### src/rtl/sm83_pkg.sv
// Shared SM83 core types and the opcode immediate-length table.
package sm83_pkg;

    typedef enum logic [1:0] {
        S_OPC,
        S_CB,
        S_IMM_LO,
        S_IMM_HI
    } fetch_state_t;

    localparam logic [7:0] OPC_CB_PREFIX = 8'hCB;

    // Number of immediate bytes following a non-prefixed opcode.
    function automatic logic [1:0] imm_len(input logic [7:0] opc);
        case (opc)
            8'h01, 8'h11, 8'h21, 8'h31,
            8'h08, 8'hC2, 8'hC3, 8'hC4,
            8'hCA, 8'hCC, 8'hCD, 8'hD2,
            8'hD4, 8'hDA, 8'hDC, 8'hEA,
            8'hFA:
                imm_len = 2'd2;
            8'h06, 8'h0E, 8'h10, 8'h16,
            8'h18, 8'h1E, 8'h20, 8'h26,
            8'h28, 8'h2E, 8'h30, 8'h36,
            8'h38, 8'h3E, 8'hC6, 8'hCE,
            8'hD6, 8'hDE, 8'hE0, 8'hE6,
            8'hE8, 8'hEE, 8'hF0, 8'hF6,
            8'hF8, 8'hFE:
                imm_len = 2'd1;
            default:
                imm_len = 2'd0;
        endcase
    endfunction

endpackage

### src/rtl/sm83_fetch.sv
// SM83 instruction fetch stage: byte-serial fetch at PC and
// assembly of opcode, CB-prefix opcode and immediates.
module sm83_fetch #(
    parameter logic [15:0] RESET_PC = 16'h0000
) (
    input  logic        clk,
    input  logic        rst_n,
    input  logic        fetch_cycle,
    input  logic        execute_cycle,
    input  logic        stall,
    input  logic        jump_valid,
    input  logic [15:0] jump_addr,
    output logic [15:0] mem_addr,
    output logic        mem_rd,
    input  logic [7:0]  mem_rdata,
    output logic [15:0] pc,
    output logic [7:0]  ir,
    output logic        cb,
    output logic [15:0] imm,
    output logic        instr_valid
);
    import sm83_pkg::*;

    fetch_state_t state_q;
    fetch_state_t state_d;

    logic [7:0]  opc_q;
    logic [7:0]  lo_q;
    logic        two_q;
    logic        done;
    logic        jump;
    logic [7:0]  ir_d;
    logic        cb_d;
    logic [15:0] imm_d;

    assign jump     = execute_cycle & jump_valid;
    assign mem_rd   = fetch_cycle & ~stall;
    assign mem_addr = pc;

    always_comb begin
        state_d = state_q;
        done    = 1'b0;
        ir_d    = opc_q;
        cb_d    = 1'b0;
        imm_d   = 16'h0000;
        unique case (state_q)
            S_OPC: begin
                ir_d = mem_rdata;
                if (mem_rdata == OPC_CB_PREFIX)
                    state_d = S_CB;
                else if (imm_len(mem_rdata) == 2'd0)
                    done = 1'b1;
                else
                    state_d = S_IMM_LO;
            end
            S_CB: begin
                ir_d = mem_rdata;
                cb_d = 1'b1;
                done = 1'b1;
            end
            S_IMM_LO: begin
                imm_d = {8'h00, mem_rdata};
                if (two_q)
                    state_d = S_IMM_HI;
                else
                    done = 1'b1;
            end
            S_IMM_HI: begin
                imm_d = {mem_rdata, lo_q};
                done  = 1'b1;
            end
            default: ;
        endcase
        if (done)
            state_d = S_OPC;
    end

    // A jump overrides any coincident fetch and drops its byte.
    always_ff @(posedge clk or negedge rst_n) begin
        if (!rst_n)
            state_q <= S_OPC;
        else if (jump)
            state_q <= S_OPC;
        else if (mem_rd)
            state_q <= state_d;
    end

    always_ff @(posedge clk or negedge rst_n) begin
        if (!rst_n) begin
            pc          <= RESET_PC;
            opc_q       <= 8'h00;
            lo_q        <= 8'h00;
            two_q       <= 1'b0;
            ir          <= 8'h00;
            cb          <= 1'b0;
            imm         <= 16'h0000;
            instr_valid <= 1'b0;
        end else begin
            instr_valid <= 1'b0;
            if (jump) begin
                pc    <= jump_addr;
                opc_q <= 8'h00;
                lo_q  <= 8'h00;
                two_q <= 1'b0;
            end else if (mem_rd) begin
                pc <= pc + 16'd1;
                if (state_q == S_OPC) begin
                    opc_q <= mem_rdata;
                    two_q <= (imm_len(mem_rdata) == 2'd2);
                end
                if (state_q == S_IMM_LO)
                    lo_q <= mem_rdata;
                if (done) begin
                    ir          <= ir_d;
                    cb          <= cb_d;
                    imm         <= imm_d;
                    instr_valid <= 1'b1;
                end
            end
        end
    end

endmodule

### config.mk
export PLATFORM = asap7
export DESIGN_NAME = sm83_fetch
export DESIGN_NICKNAME = d
export VERILOG_FILES = /design/src/rtl/sm83_pkg.sv /design/src/rtl/sm83_fetch.sv
export SDC_FILE = /design/constraint.sdc
export NUM_CORES = 1
export LEC_CHECK = 0
export ABC_AREA = 1
export BUFFER_PORTS_ARGS = -buffer_cell BUFx2_ASAP7_75t_R
export CORE_MARGIN = 1.5
export CORE_UTILIZATION = 53
export CORNER = BC
export CTS_BUF_LIST = BUFx2_ASAP7_75t_R BUFx4_ASAP7_75t_R BUFx8_ASAP7_75t_R
export CTS_CLUSTER_DIAMETER = 40
export CTS_CLUSTER_SIZE = 24
export DETAILED_ROUTE_END_ITERATION = 16
export GPL_TIMING_DRIVEN = 0
export PLACE_DENSITY = 0.89
export REMOVE_ABC_BUFFERS = 1
export SKIP_CTS_REPAIR_TIMING = 1
export SLEW_MARGIN = 10
export SYNTH_ARGS = -nofsm -noshare
export SYNTH_HDL_FRONTEND = slang
export SYNTH_SLANG_ARGS = --single-unit
### constraint.sdc
# times in ps, capacitances in fF
create_clock -name clk -period 190 [get_ports clk]
set_input_delay 19 -clock clk [delete_from_list [all_inputs] [get_ports clk]]
set_output_delay 19 -clock clk [all_outputs]
set_load 5 [all_outputs]
==> results of run 1 <==
## final cells by class
type	count	area, um^2
Clock buffer	12	1.239
Tap cell	78	2.274
Fill cell	476	36.36
Inverter	78	3.849
Multi-Input combinational cell	260	32.09
Sequential cell	61	23.12
Timing Repair Buffer	137	10.70
Clock inverter	4	0.2770
Tie cell	61	2.668
## flip-flops by register name, summed over array words and instances (netlist names)
name and flops:
ir 8, two_q 1, cb 1, state_q 2
instr_valid 1, mem_addr 16, opc_q 8, imm 16
lo_q 8
## cell usage after synthesis, drive strengths merged
master     number
AOI22           2
NAND2          21
AND3            9
TIEHI           1
OAI21          16
OR3             1
XOR2            8
AOI211          1
AND2           19
AO22           12
NOR2           60
AO31            1
INV            78
OA21            1
OAI22           5
AO21           18
AO32           14
NOR3           27
BUF            41
DFFASRHQN      61
NAND3           5
AO221           4
AOI21          35
## routing by layer
metal	global-route usage, %	share of wire [%]	vias up
M4	2.000	9.1	90
M3	16.22	54	345
M1	-	-	1680
M6	0	0.22	0
M2	14.61	31	2459
M7	0	0	-
M5	4.107	6.1	2
## through the flow
step	setup TNS [ps]	total power [mW]	cell area, um^2
after detailed placement	-4415	1.471	68.95
after CTS	-3339	1.806	70.47
after global placement	-4858	1.441	68.45
after floorplan	-3441	1.247	59.76
final	-150.7	1.886	76.22
after global routing	-281.7	1.946	76.22
## worst register-to-register path, stage delays in order (launching register included)
cell	delay, ps
DFFASRHQNx1	64
BUFx3	25
OAI21x1	7
AOI21x1	11
AOI21x1	20
BUFx10	29
NOR3x2	22
NOR2x2	9
## where the power goes
part | total [mW] | switching [mW] | internal [mW]
Sequential | 0.595 | 0.0539 | 0.541
Clock | 0.344 | 0.185 | 0.159
Combinational | 0.947 | 0.601 | 0.346
## cell families (layout without fill, tap and decap cells)
group	Yosys count	after routing	synth area share, %
simple gates	142	142	26.65
buf+inv	119	231	12.27
compound gates	109	110	21.04
flops	61	61	37.87
xor+xnor	8	8	2.101
other cells	1	61	0.07163
## worst max-delay path by stage
| stage | slack, ps | start | end | cells after the start |
|---|---|---|---|---|
| 4_1_cts | -98 | state_q[1] | imm[9] | 6 |
| 5_1_grt | -16 | state_q[1] | imm[15] | 7 |
| 3_3_place_gp | -137 | state_q[1] | imm[1] | 6 |
| 2_1_floorplan | -111 | state_q[1] | imm[0] | 6 |
| 3_5_place_dp | -127 | execute_cycle | cb | 7 |
| 6_report | -9 | state_q[1] | imm[15] | 7 |
## layout by cell type, fill, tap and decap left out, drive strengths merged, types with 5 or more instances in the layout
cell type and instances:
BUF 149, INV 81, DFFASRHQN 61, TIEHI 61
NOR2 60, AOI21 35, NOR3 27, NAND2 21
AND2 19, AO21 18, OAI21 17, AO32 14
AO22 12, AND3 9, XOR2 8, OAI22 5
NAND3 5
==> impl_metrics.xml, run 1 <==
<?xml version="1.0" encoding="UTF-8"?>
<metrics>
  <group name="clock_tree">
    <metric name="root_buffer" unit="">BUFx4</metric>
    <metric name="clock_path_buffers" unit="">2</metric>
    <metric name="numCtsBuffers" unit="">9</metric>
    <metric name="clkLatencyLatePin" unit="ps">46</metric>
    <metric name="htreeDepth" unit="">3</metric>
    <metric name="cts_tree" unit="">built</metric>
    <metric name="cts_num_sinks" unit="">61</metric>
    <metric name="cts.reportedPaths.clkPinSlew" unit="ps">15</metric>
  </group>
  <group name="setup_path">
    <metric name="critical_path_endpoint_category" unit="">register</metric>
    <metric name="r2r_start" unit="">state_q[1]</metric>
    <metric name="crit_path_top_delay_cell" unit="">DFFASRHQNx1</metric>
    <metric name="critical_path.cell_chain" unit="">BUFx3 -&gt; OAI21x1 -&gt; AOI21x1 -&gt; AOI21x1 -&gt; BUFx10 -&gt; NOR3x2 -&gt; NOR2x2</metric>
    <metric name="rr_endpoint" unit="">imm[15]</metric>
    <metric name="path_max_fanout" unit="">12</metric>
    <metric name="worstRegToRegCells" unit="">7</metric>
    <metric name="cp.arrival" unit="ps">233</metric>
    <metric name="critPathTopFamily" unit="">flip-flops</metric>
    <metric name="worstSetupPathType" unit="">register to register</metric>
    <metric name="rrSetupSlack" unit="ps">-9</metric>
    <metric name="worst_ep_required_time" unit="ps">223</metric>
    <metric name="timing.critical_path.from_type" unit="">register</metric>
    <metric name="cp.buffers_inverters" unit="">2</metric>
    <metric name="cp_slowest_stage_delay" unit="ps">64</metric>
    <metric name="worst_path_most_repeated_cell" unit="">AOI21x1</metric>
  </group>
  <group name="die">
    <metric name="std_cell_rows" unit="">39</metric>
    <metric name="placeableCoreArea" unit="um^2">112.6</metric>
    <metric name="floorplan.die_area" unit="um^2">188.6</metric>
    <metric name="floorplan.initialDensity" unit="%">54.23</metric>
    <metric name="die_x_extent" unit="um">13.73</metric>
    <metric name="die_h" unit="um">13.73</metric>
    <metric name="boundaryPins" unit="">89</metric>
  </group>
  <group name="place">
    <metric name="dp_slack" unit="ps">-127.0</metric>
    <metric name="placedCellCount" unit="">627</metric>
    <metric name="place_congestion" unit="">0.5810</metric>
    <metric name="io_buffer_count" unit="">88</metric>
    <metric name="dp_hpwl" unit="um">875.7</metric>
  </group>
  <group name="route">
    <metric name="detailroute.via_count" unit="">4576</metric>
    <metric name="wl_m4" unit="um">124</metric>
    <metric name="remaining_drc_errors" unit="">0</metric>
    <metric name="drt.antenna.violating_nets" unit="">0</metric>
    <metric name="dr.first_iter.drc_count" unit="">99</metric>
    <metric name="m3WireLength" unit="um">731</metric>
    <metric name="drt-total-wl" unit="um">1358</metric>
    <metric name="dr.pass1.iters" unit="">4</metric>
    <metric name="avgViaCountPerCell" unit="">6.622</metric>
    <metric name="route.detailed.wl_per_inst" unit="um">1.965</metric>
    <metric name="wl_m2" unit="um">415</metric>
  </group>
  <group name="synth">
    <metric name="syn_area" unit="um^2">61.06</metric>
    <metric name="synth_area_leader_cell" unit="">DFFASRHQNx1</metric>
    <metric name="synth_cell_type_count" unit="">31</metric>
    <metric name="yosys.area.top_type_share" unit="%">37.87</metric>
    <metric name="synth_area_leaders" unit="">DFFASRHQNx1 (38%), NOR3x1 (7.1%), AOI21x1 (6.7%), NOR2x1 (5.4%), NOR2x2 (5.3%)</metric>
    <metric name="yosysSeqAreaShare" unit="%">37.87</metric>
    <metric name="synth.yosys.warnings" unit="">1</metric>
    <metric name="synthesis.area_per_instance" unit="um^2">0.1388</metric>
    <metric name="synth-seq-cells" unit="">61</metric>
    <metric name="synth_cells" unit="">440</metric>
  </group>
  <group name="grt">
    <metric name="grt_usage" unit="%">7.569</metric>
    <metric name="grt_pass1_vias" unit="">4102</metric>
    <metric name="gr-total-overflow" unit="">0</metric>
    <metric name="grt_first_pass_wirelength" unit="um">1909</metric>
    <metric name="grt_max_degree" unit="">62</metric>
  </group>
  <group name="final_layout">
    <metric name="antenna_diode_count" unit="">0</metric>
    <metric name="area.growth.synth_to_final" unit="%">24.83</metric>
    <metric name="drive_above_1_share" unit="%">37.36</metric>
    <metric name="finalNetCount" unit="">638</metric>
    <metric name="final_core_util" unit="%">67.70</metric>
    <metric name="layout.cells.non_filler" unit="">691</metric>
  </group>
  <group name="hold_path">
    <metric name="holdCritStartpoint" unit="">mem_rdata[2]</metric>
    <metric name="worstHoldPathCells" unit="">3</metric>
    <metric name="hold_path.class" unit="">input pin to register</metric>
    <metric name="min_delay_worst_endpoint" unit="">opc_q[2]</metric>
  </group>
  <group name="power">
    <metric name="power.static_leakage" unit="nW">35.59</metric>
    <metric name="power_per_cell_area" unit="mW/mm^2">24740</metric>
    <metric name="vdd_drop_max" unit="uV">13330</metric>
  </group>
  <group name="timing">
    <metric name="layout_setup_ws" unit="ps">-9.333</metric>
    <metric name="period_minus_slack" unit="ps">199.3</metric>
    <metric name="timing_hold_violations_final" unit="">0</metric>
    <metric name="timing.fmax" unit="GHz">5.017</metric>
    <metric name="max-slew-margin-rel" unit="%">31.23</metric>
    <metric name="period_share" unit="%">104.9</metric>
    <metric name="fin_hold_ws" unit="ps">3.330</metric>
    <metric name="setup_viol" unit="">24</metric>
    <metric name="maxSlewViolCount" unit="">0</metric>
    <metric name="fin_skew" unit="ps">2.789</metric>
    <metric name="tightest_slew" unit="ps">220.1</metric>
    <metric name="rsz0062_at_grt" unit="">yes</metric>
  </group>
  <group name="flow_run">
    <metric name="cap_viol_max_count" unit="">0</metric>
  </group>
  <group name="outcome">
    <metric name="result_of_the_run" unit="">finished with violations</metric>
    <metric name="violations" unit="">setup timing</metric>
  </group>
</metrics>
(Power assumes the default switching activity.)
==> run 2: changes to the inputs <==
--- a/config.mk
+++ b/config.mk
@@ -8,14 +8,14 @@
 export ABC_AREA = 1
 export BUFFER_PORTS_ARGS = -buffer_cell BUFx2_ASAP7_75t_R
 export CORE_MARGIN = 1.5
-export CORE_UTILIZATION = 53
+export CORE_UTILIZATION = 51
 export CORNER = BC
-export CTS_BUF_LIST = BUFx2_ASAP7_75t_R BUFx4_ASAP7_75t_R BUFx8_ASAP7_75t_R
 export CTS_CLUSTER_DIAMETER = 40
 export CTS_CLUSTER_SIZE = 24
 export DETAILED_ROUTE_END_ITERATION = 16
 export GPL_TIMING_DRIVEN = 0
-export PLACE_DENSITY = 0.89
+export HOLD_SLACK_MARGIN = 15.0
+export PLACE_DENSITY = 0.86
 export REMOVE_ABC_BUFFERS = 1
 export SKIP_CTS_REPAIR_TIMING = 1
 export SLEW_MARGIN = 10
==> run 2 against run 1 <==
Against the previous run: the flow still finishes with violations (setup timing); combinational power increased by 1%; global-route usage about the same; register-to-register slack about the same.
==> impl_metrics.xml, run 2 (synthesized netlist as in run 1, its figures left out) <==
<?xml version="1.0" encoding="UTF-8"?>
<metrics>
  <group name="outcome">
    <metric name="result_of_the_run" unit="">finished with violations</metric>
    <metric name="violations" unit="">setup timing</metric>
  </group>
  <group name="power">
    <metric name="power.static_leakage" unit="nW">37.03</metric>
    <metric name="power_per_cell_area" unit="mW/mm^2">24710</metric>
    <metric name="vdd_drop_max" unit="uV">15130</metric>
  </group>
  <group name="clock_tree">
    <metric name="clkLatencyLatePin" unit="ps">46</metric>
    <metric name="clock_path_buffers" unit="">2</metric>
    <metric name="cts_num_sinks" unit="">61</metric>
    <metric name="root_buffer" unit="">BUFx4</metric>
    <metric name="numCtsBuffers" unit="">9</metric>
    <metric name="htreeDepth" unit="">3</metric>
    <metric name="cts.reportedPaths.clkPinSlew" unit="ps">17</metric>
    <metric name="cts_tree" unit="">built</metric>
  </group>
  <group name="final_layout">
    <metric name="drive_above_1_share" unit="%">39.91</metric>
    <metric name="layout.cells.most_common_list" unit="">BUFx2 (156), INVx1 (70), DFFASRHQNx1 (61), TIEHIx1 (61), NOR2x1 (36)</metric>
    <metric name="area.sequential" unit="um^2">23.12</metric>
    <metric name="multiInputGateArea" unit="um^2">31.41</metric>
    <metric name="area.growth.synth_to_final" unit="%">28.32</metric>
    <metric name="final_core_util" unit="%">66.51</metric>
    <metric name="layout.cell_area.non_filler" unit="um^2">78.35</metric>
    <metric name="layout.cells.most_common" unit="">BUFx2</metric>
    <metric name="antenna_diode_count" unit="">0</metric>
    <metric name="finalNetCount" unit="">674</metric>
    <metric name="final.fill_count" unit="">481</metric>
  </group>
  <group name="timing">
    <metric name="maxSlewViolCount" unit="">0</metric>
    <metric name="rsz0062_at_grt" unit="">yes</metric>
    <metric name="setup_viol" unit="">33</metric>
    <metric name="timing.setup.tns" unit="ps">-178.7</metric>
    <metric name="tightest_slew" unit="ps">213.4</metric>
    <metric name="fin_skew" unit="ps">2.789</metric>
    <metric name="period_share" unit="%">105.4</metric>
    <metric name="layout_setup_ws" unit="ps">-10.27</metric>
    <metric name="max-slew-margin-rel" unit="%">33.32</metric>
    <metric name="period_minus_slack" unit="ps">200.3</metric>
    <metric name="timing_hold_violations_final" unit="">0</metric>
    <metric name="timing.fmax" unit="GHz">4.993</metric>
  </group>
  <group name="die">
    <metric name="boundaryPins" unit="">89</metric>
    <metric name="die_h" unit="um">13.94</metric>
    <metric name="placeableCoreArea" unit="um^2">117.8</metric>
    <metric name="floorplan.die_area" unit="um^2">194.4</metric>
    <metric name="die_x_extent" unit="um">13.94</metric>
    <metric name="floorplan.initialDensity" unit="%">51.83</metric>
    <metric name="std_cell_rows" unit="">40</metric>
  </group>
  <group name="route">
    <metric name="wl_m4" unit="um">151</metric>
    <metric name="route.top_layer_used" unit="">M5</metric>
    <metric name="drt.antenna.violating_nets" unit="">0</metric>
    <metric name="route.detailed.wl_per_inst" unit="um">1.968</metric>
    <metric name="dr.pass1.iters" unit="">4</metric>
    <metric name="remaining_drc_errors" unit="">0</metric>
    <metric name="detailroute.via_count" unit="">4825</metric>
    <metric name="avgViaCountPerCell" unit="">6.619</metric>
    <metric name="m3WireLength" unit="um">765</metric>
    <metric name="dr.first_iter.drc_count" unit="">128</metric>
    <metric name="drt-total-wl" unit="um">1435</metric>
    <metric name="wl_m2" unit="um">424</metric>
  </group>
  <group name="setup_path">
    <metric name="path_max_fanout" unit="">47</metric>
    <metric name="worstSetupPathType" unit="">input pin to register</metric>
    <metric name="worst_path_most_repeated_cell" unit="">AND2x4</metric>
    <metric name="cp.arrival" unit="ps">232</metric>
    <metric name="critical_path_endpoint_category" unit="">register</metric>
    <metric name="timing.critical_path.from_type" unit="">input pin</metric>
    <metric name="critPathTopFamily" unit="">simple AND/OR/NAND/NOR gates</metric>
    <metric name="crit_path_top_delay_cell" unit="">AND2x4</metric>
    <metric name="cp_slowest_stage_delay" unit="ps">46</metric>
    <metric name="critical_path.cell_chain" unit="">BUFx2 -&gt; AND2x4 -&gt; INVx1 -&gt; AND2x4 -&gt; CKINVDCx8 -&gt; NOR3x1 -&gt; NOR2x2</metric>
    <metric name="worst_ep_required_time" unit="ps">222</metric>
    <metric name="cp.buffers_inverters" unit="">3</metric>
  </group>
  <group name="grt">
    <metric name="grt_first_pass_wirelength" unit="um">1923</metric>
    <metric name="grt_pass1_vias" unit="">4072</metric>
    <metric name="gr-total-overflow" unit="">0</metric>
    <metric name="grt_usage" unit="%">7.542</metric>
    <metric name="grt_max_degree" unit="">62</metric>
  </group>
  <group name="flow_run">
    <metric name="cap_viol_max_count" unit="">0</metric>
  </group>
  <group name="place">
    <metric name="io_buffer_count" unit="">88</metric>
    <metric name="dp_hpwl" unit="um">878.8</metric>
    <metric name="dpl-instance-area" unit="um^2">68.92</metric>
    <metric name="place_congestion" unit="">0.5424</metric>
    <metric name="dp_slack" unit="ps">-123.9</metric>
  </group>
  <group name="hold_path">
    <metric name="hold_path.class" unit="">input pin to register</metric>
  </group>
</metrics>
==> run 2: path summary, 6_finish.rpt <==
path | cells after the start | to | slack (ps) | start
max in group asynchronous | 2 | ir[3] | 119 | rst_n
max | 7 | ir[3] | -10 | jump_valid
min reg2reg | 1 | cb | 39 | cb
min in group asynchronous | 2 | imm[8] | 19 | rst_n
min | 4 | opc_q[4] | 17 | mem_rdata[4]
max reg2reg | 7 | imm[9] | -9 | state_q[1]
==> run 2: metrics by stage <==
stage          power, mW  hold slack [ps]  instances
2_1_floorplan      1.247            2.097        459
3_3_place_gp       1.442            34.31        627
3_5_place_dp       1.469            34.61        629
4_1_cts            1.843           -16.31        645
5_1_grt            1.995            16.31        729
6_report           1.936            16.60        729
==> run 2: worst reg2reg max path: stages, from the launching register on <==
cell         delay [ps]
DFFASRHQNx1          63
BUFx3                25
OAI21x1               7
AOI21x1              12
AOI21x1              26
BUFx6f               25
NOR3x1               19
NOR2x2               10
==> run 2: layout make-up <==
class                           count  area share [%]
Timing Repair Buffer              173           16.93
Clock buffer                       11           1.693
Inverter                           78           4.894
Tie cell                           61           3.405
Multi-Input combinational cell    260           40.08
Sequential cell                    61           29.51
Clock inverter                      5          0.5024
Tap cell                           80           2.977
==> run 2: power by group <==
group / leakage [nW] / switching [mW] / internal [mW] / total (mW)
clock: 1.34 / 0.195 / 0.186 / 0.381
sequential: 6.88 / 0.0554 / 0.541 / 0.596
combinational: 28.8 / 0.602 / 0.357 / 0.959
==> run 2: routing by layer <==
metal / vias up / track usage [%]
M1: 1755 / -
M4: 95 / 1.606
M3: 416 / 16.17
M7: - / 0
M5: 0 / 4.154
M6: 0 / 0
M2: 2559 / 14.79
==> run 3: changes to the inputs <==
--- a/config.mk
+++ b/config.mk
@@ -6,17 +6,17 @@
 export NUM_CORES = 1
 export LEC_CHECK = 0
 export ABC_AREA = 1
-export BUFFER_PORTS_ARGS = -buffer_cell BUFx2_ASAP7_75t_R
 export CORE_MARGIN = 1.5
-export CORE_UTILIZATION = 51
+export CORE_UTILIZATION = 55
 export CORNER = BC
 export CTS_CLUSTER_DIAMETER = 40
-export CTS_CLUSTER_SIZE = 24
 export DETAILED_ROUTE_END_ITERATION = 16
+export DONT_BUFFER_PORTS = 1
 export GPL_TIMING_DRIVEN = 0
 export HOLD_SLACK_MARGIN = 15.0
-export PLACE_DENSITY = 0.86
+export PLACE_DENSITY = 0.84
 export REMOVE_ABC_BUFFERS = 1
+export SETUP_SLACK_MARGIN = 10.0
 export SKIP_CTS_REPAIR_TIMING = 1
 export SLEW_MARGIN = 10
 export SYNTH_ARGS = -nofsm -noshare
==> run 3 against run 2 <==
Against the previous run: the run now ends clean; fmax increased by 7.1%; clock power decreased by 2%; via count decreased by 2.9%; critical path type is now register to register; critical endpoint is now mem_addr[4]; largest cell class unchanged; largest power group unchanged.
==> impl_metrics.xml, run 3 (synthesized netlist as in run 1, its figures left out) <==
<?xml version="1.0" encoding="UTF-8"?>
<metrics>
  <group name="clock_tree">
    <metric name="cts_tree" unit="">built</metric>
    <metric name="htreeDepth" unit="">3</metric>
    <metric name="numCtsBuffers" unit="">9</metric>
    <metric name="cts.reportedPaths.clkPinSlew" unit="ps">25</metric>
    <metric name="clock_path_buffers" unit="">2</metric>
    <metric name="root_buffer" unit="">BUFx2</metric>
    <metric name="cts_num_sinks" unit="">61</metric>
    <metric name="clkLatencyLatePin" unit="ps">46</metric>
  </group>
  <group name="setup_path">
    <metric name="critical_path_endpoint_category" unit="">register</metric>
    <metric name="rrSetupSlack" unit="ps">3</metric>
    <metric name="path_max_fanout" unit="">5</metric>
    <metric name="crit_path_top_delay_cell" unit="">DFFASRHQNx1</metric>
    <metric name="timing.critical_path.from_type" unit="">register</metric>
    <metric name="worstRegToRegCells" unit="">6</metric>
    <metric name="cp.arrival" unit="ps">223</metric>
    <metric name="worst_path_most_repeated_cell" unit="">AND3x1</metric>
    <metric name="critPathTopFamily" unit="">simple AND/OR/NAND/NOR gates</metric>
    <metric name="r2r_start" unit="">mem_addr[2]</metric>
    <metric name="cp_slowest_stage_delay" unit="ps">55</metric>
    <metric name="worst_ep_required_time" unit="ps">226</metric>
    <metric name="worstSetupPathType" unit="">register to register</metric>
    <metric name="cp.buffers_inverters" unit="">1</metric>
    <metric name="rr_endpoint" unit="">mem_addr[4]</metric>
    <metric name="critical_path.cell_chain" unit="">INVx3 -&gt; AND3x1 -&gt; AND3x1 -&gt; XOR2x2 -&gt; NAND2x1 -&gt; OA21x2</metric>
  </group>
  <group name="final_layout">
    <metric name="antenna_diode_count" unit="">0</metric>
    <metric name="final.fill_count" unit="">428</metric>
    <metric name="layout.cell_area.non_filler" unit="um^2">74.97</metric>
    <metric name="multiInputGateArea" unit="um^2">31.07</metric>
    <metric name="layout.cells.most_common_list" unit="">BUFx2 (120), INVx1 (66), DFFASRHQNx1 (61), TIEHIx1 (61)</metric>
    <metric name="drive_above_1_share" unit="%">36.29</metric>
    <metric name="area.sequential" unit="um^2">23.12</metric>
    <metric name="area.growth.synth_to_final" unit="%">22.78</metric>
    <metric name="finalNetCount" unit="">634</metric>
    <metric name="layout.cells.most_common" unit="">BUFx2</metric>
  </group>
  <group name="power">
    <metric name="power.static_leakage" unit="nW">35.71</metric>
    <metric name="power_per_cell_area" unit="mW/mm^2">24460</metric>
    <metric name="vdd_drop_max" unit="uV">11390</metric>
  </group>
  <group name="place">
    <metric name="dpl-instance-area" unit="um^2">62.39</metric>
    <metric name="io_buffer_count" unit="">0</metric>
    <metric name="dp_hpwl" unit="um">778</metric>
    <metric name="place_congestion" unit="">0.5654</metric>
    <metric name="dp_slack" unit="ps">-98.94</metric>
  </group>
  <group name="die">
    <metric name="placeableCoreArea" unit="um^2">107.5</metric>
    <metric name="die_x_extent" unit="um">13.54</metric>
    <metric name="die_h" unit="um">13.54</metric>
    <metric name="floorplan.initialDensity" unit="%">56.81</metric>
    <metric name="floorplan.die_area" unit="um^2">183.2</metric>
    <metric name="boundaryPins" unit="">89</metric>
    <metric name="std_cell_rows" unit="">38</metric>
  </group>
  <group name="grt">
    <metric name="gr-total-overflow" unit="">0</metric>
    <metric name="grt_first_pass_wirelength" unit="um">1684</metric>
    <metric name="grt_pass1_vias" unit="">3497</metric>
    <metric name="grt_max_degree" unit="">62</metric>
    <metric name="grt_usage" unit="%">7.134</metric>
  </group>
  <group name="timing">
    <metric name="period_minus_slack" unit="ps">186.9</metric>
    <metric name="layout_setup_ws" unit="ps">3.074</metric>
    <metric name="timing_hold_violations_final" unit="">0</metric>
    <metric name="tightest_slew" unit="ps">243.5</metric>
    <metric name="period_share" unit="%">98.38</metric>
    <metric name="timing.fmax" unit="GHz">5.350</metric>
    <metric name="fin_skew" unit="ps">3.501</metric>
    <metric name="max-slew-margin-rel" unit="%">23.91</metric>
    <metric name="maxSlewViolCount" unit="">0</metric>
    <metric name="rsz0062_at_grt" unit="">yes</metric>
    <metric name="setup_viol" unit="">0</metric>
  </group>
  <group name="route">
    <metric name="detailroute.via_count" unit="">4687</metric>
    <metric name="wl_m4" unit="um">202</metric>
    <metric name="avgViaCountPerCell" unit="">6.842</metric>
    <metric name="dr.pass1.iters" unit="">4</metric>
    <metric name="drt.antenna.violating_nets" unit="">0</metric>
    <metric name="dr.first_iter.drc_count" unit="">103</metric>
    <metric name="remaining_drc_errors" unit="">0</metric>
    <metric name="m3WireLength" unit="um">727</metric>
    <metric name="route.detailed.wl_per_inst" unit="um">2.086</metric>
    <metric name="drt-total-wl" unit="um">1429</metric>
    <metric name="wl_m2" unit="um">407</metric>
  </group>
  <group name="flow_run">
    <metric name="cap_viol_max_count" unit="">0</metric>
  </group>
  <group name="hold_path">
    <metric name="hold_path.class" unit="">input pin to asynchronous set/reset pin</metric>
  </group>
  <group name="outcome">
    <metric name="result_of_the_run" unit="">finished, final reports clean</metric>
  </group>
</metrics>
[run 3: cell count changes in the layout (fill, tap and decap cells not counted), moves of 2 or more]
cell	before	now
BUFx12	1	3
BUFx2	156	120
BUFx3	12	16
BUFx4	9	0
INVx1	70	66
INVx2	5	7
NOR3x1	24	26
NOR3x2	3	1
[run 3: stage by stage]
step | total power, mW | hold WS [ps] | utilization (%) | instances | TNS, ps
after global routing | 1.887 | 15.59 | 69.75 | 685 | 0
after floorplan | 1.247 | 2.097 | - | 459 | -3441
after detailed placement | 1.316 | 3.402 | 58.04 | 537 | -3576
final | 1.834 | 7.093 | 69.75 | 685 | 0
after CTS | 1.677 | -48.97 | 59.62 | 553 | -3560
after global placement | 1.292 | 4.190 | 57.66 | 535 | -4647
[run 3: worst max-delay path by stage]
stage	from	end	depth (start not counted)
5_1_grt	mem_addr[2]	mem_addr[4]	6
2_1_floorplan	state_q[1]	imm[0]	6
6_report	mem_addr[2]	mem_addr[4]	6
3_5_place_dp	execute_cycle	cb	6
4_1_cts	state_q[1]	imm[7]	6
3_3_place_gp	state_q[1]	ir[0]	6
[run 3: layer usage]
metal / vias up / global-route usage [%] / share of wire (%)
M7: - / 0 / 0
M6: 0 / 0 / 0
M5: 0 / 3.145 / 6.4
M4: 114 / 3.017 / 14
M3: 445 / 14.82 / 51
M2: 2450 / 14.00 / 28
M1: 1678 / - / -
[run 3: layout make-up]
class / instances / share of cell area, %
clock inverters: 2 / 0.1945
repair buffers: 133 / 14.00
flip-flops and latches: 61 / 30.84
multi-input cells: 260 / 41.44
inverters: 78 / 4.940
tie cells: 61 / 3.559
well taps: 76 / 2.956
clock buffers: 14 / 2.061
[run 3: report_power, final]
part	total (mW)	switching [mW]	internal, mW
Sequential	0.594	0.0550	0.539
Clock	0.373	0.181	0.192
Combinational	0.866	0.576	0.290
Total	1.83	0.812	1.02
[run 3: worst reg2reg max path, stage delays in order (launching register included)]
cell and delay, ps:
DFFASRHQNx1 55, INVx3 24, AND3x1 26, AND3x1 24, XOR2x2 23, NAND2x1 8, OA21x2 16
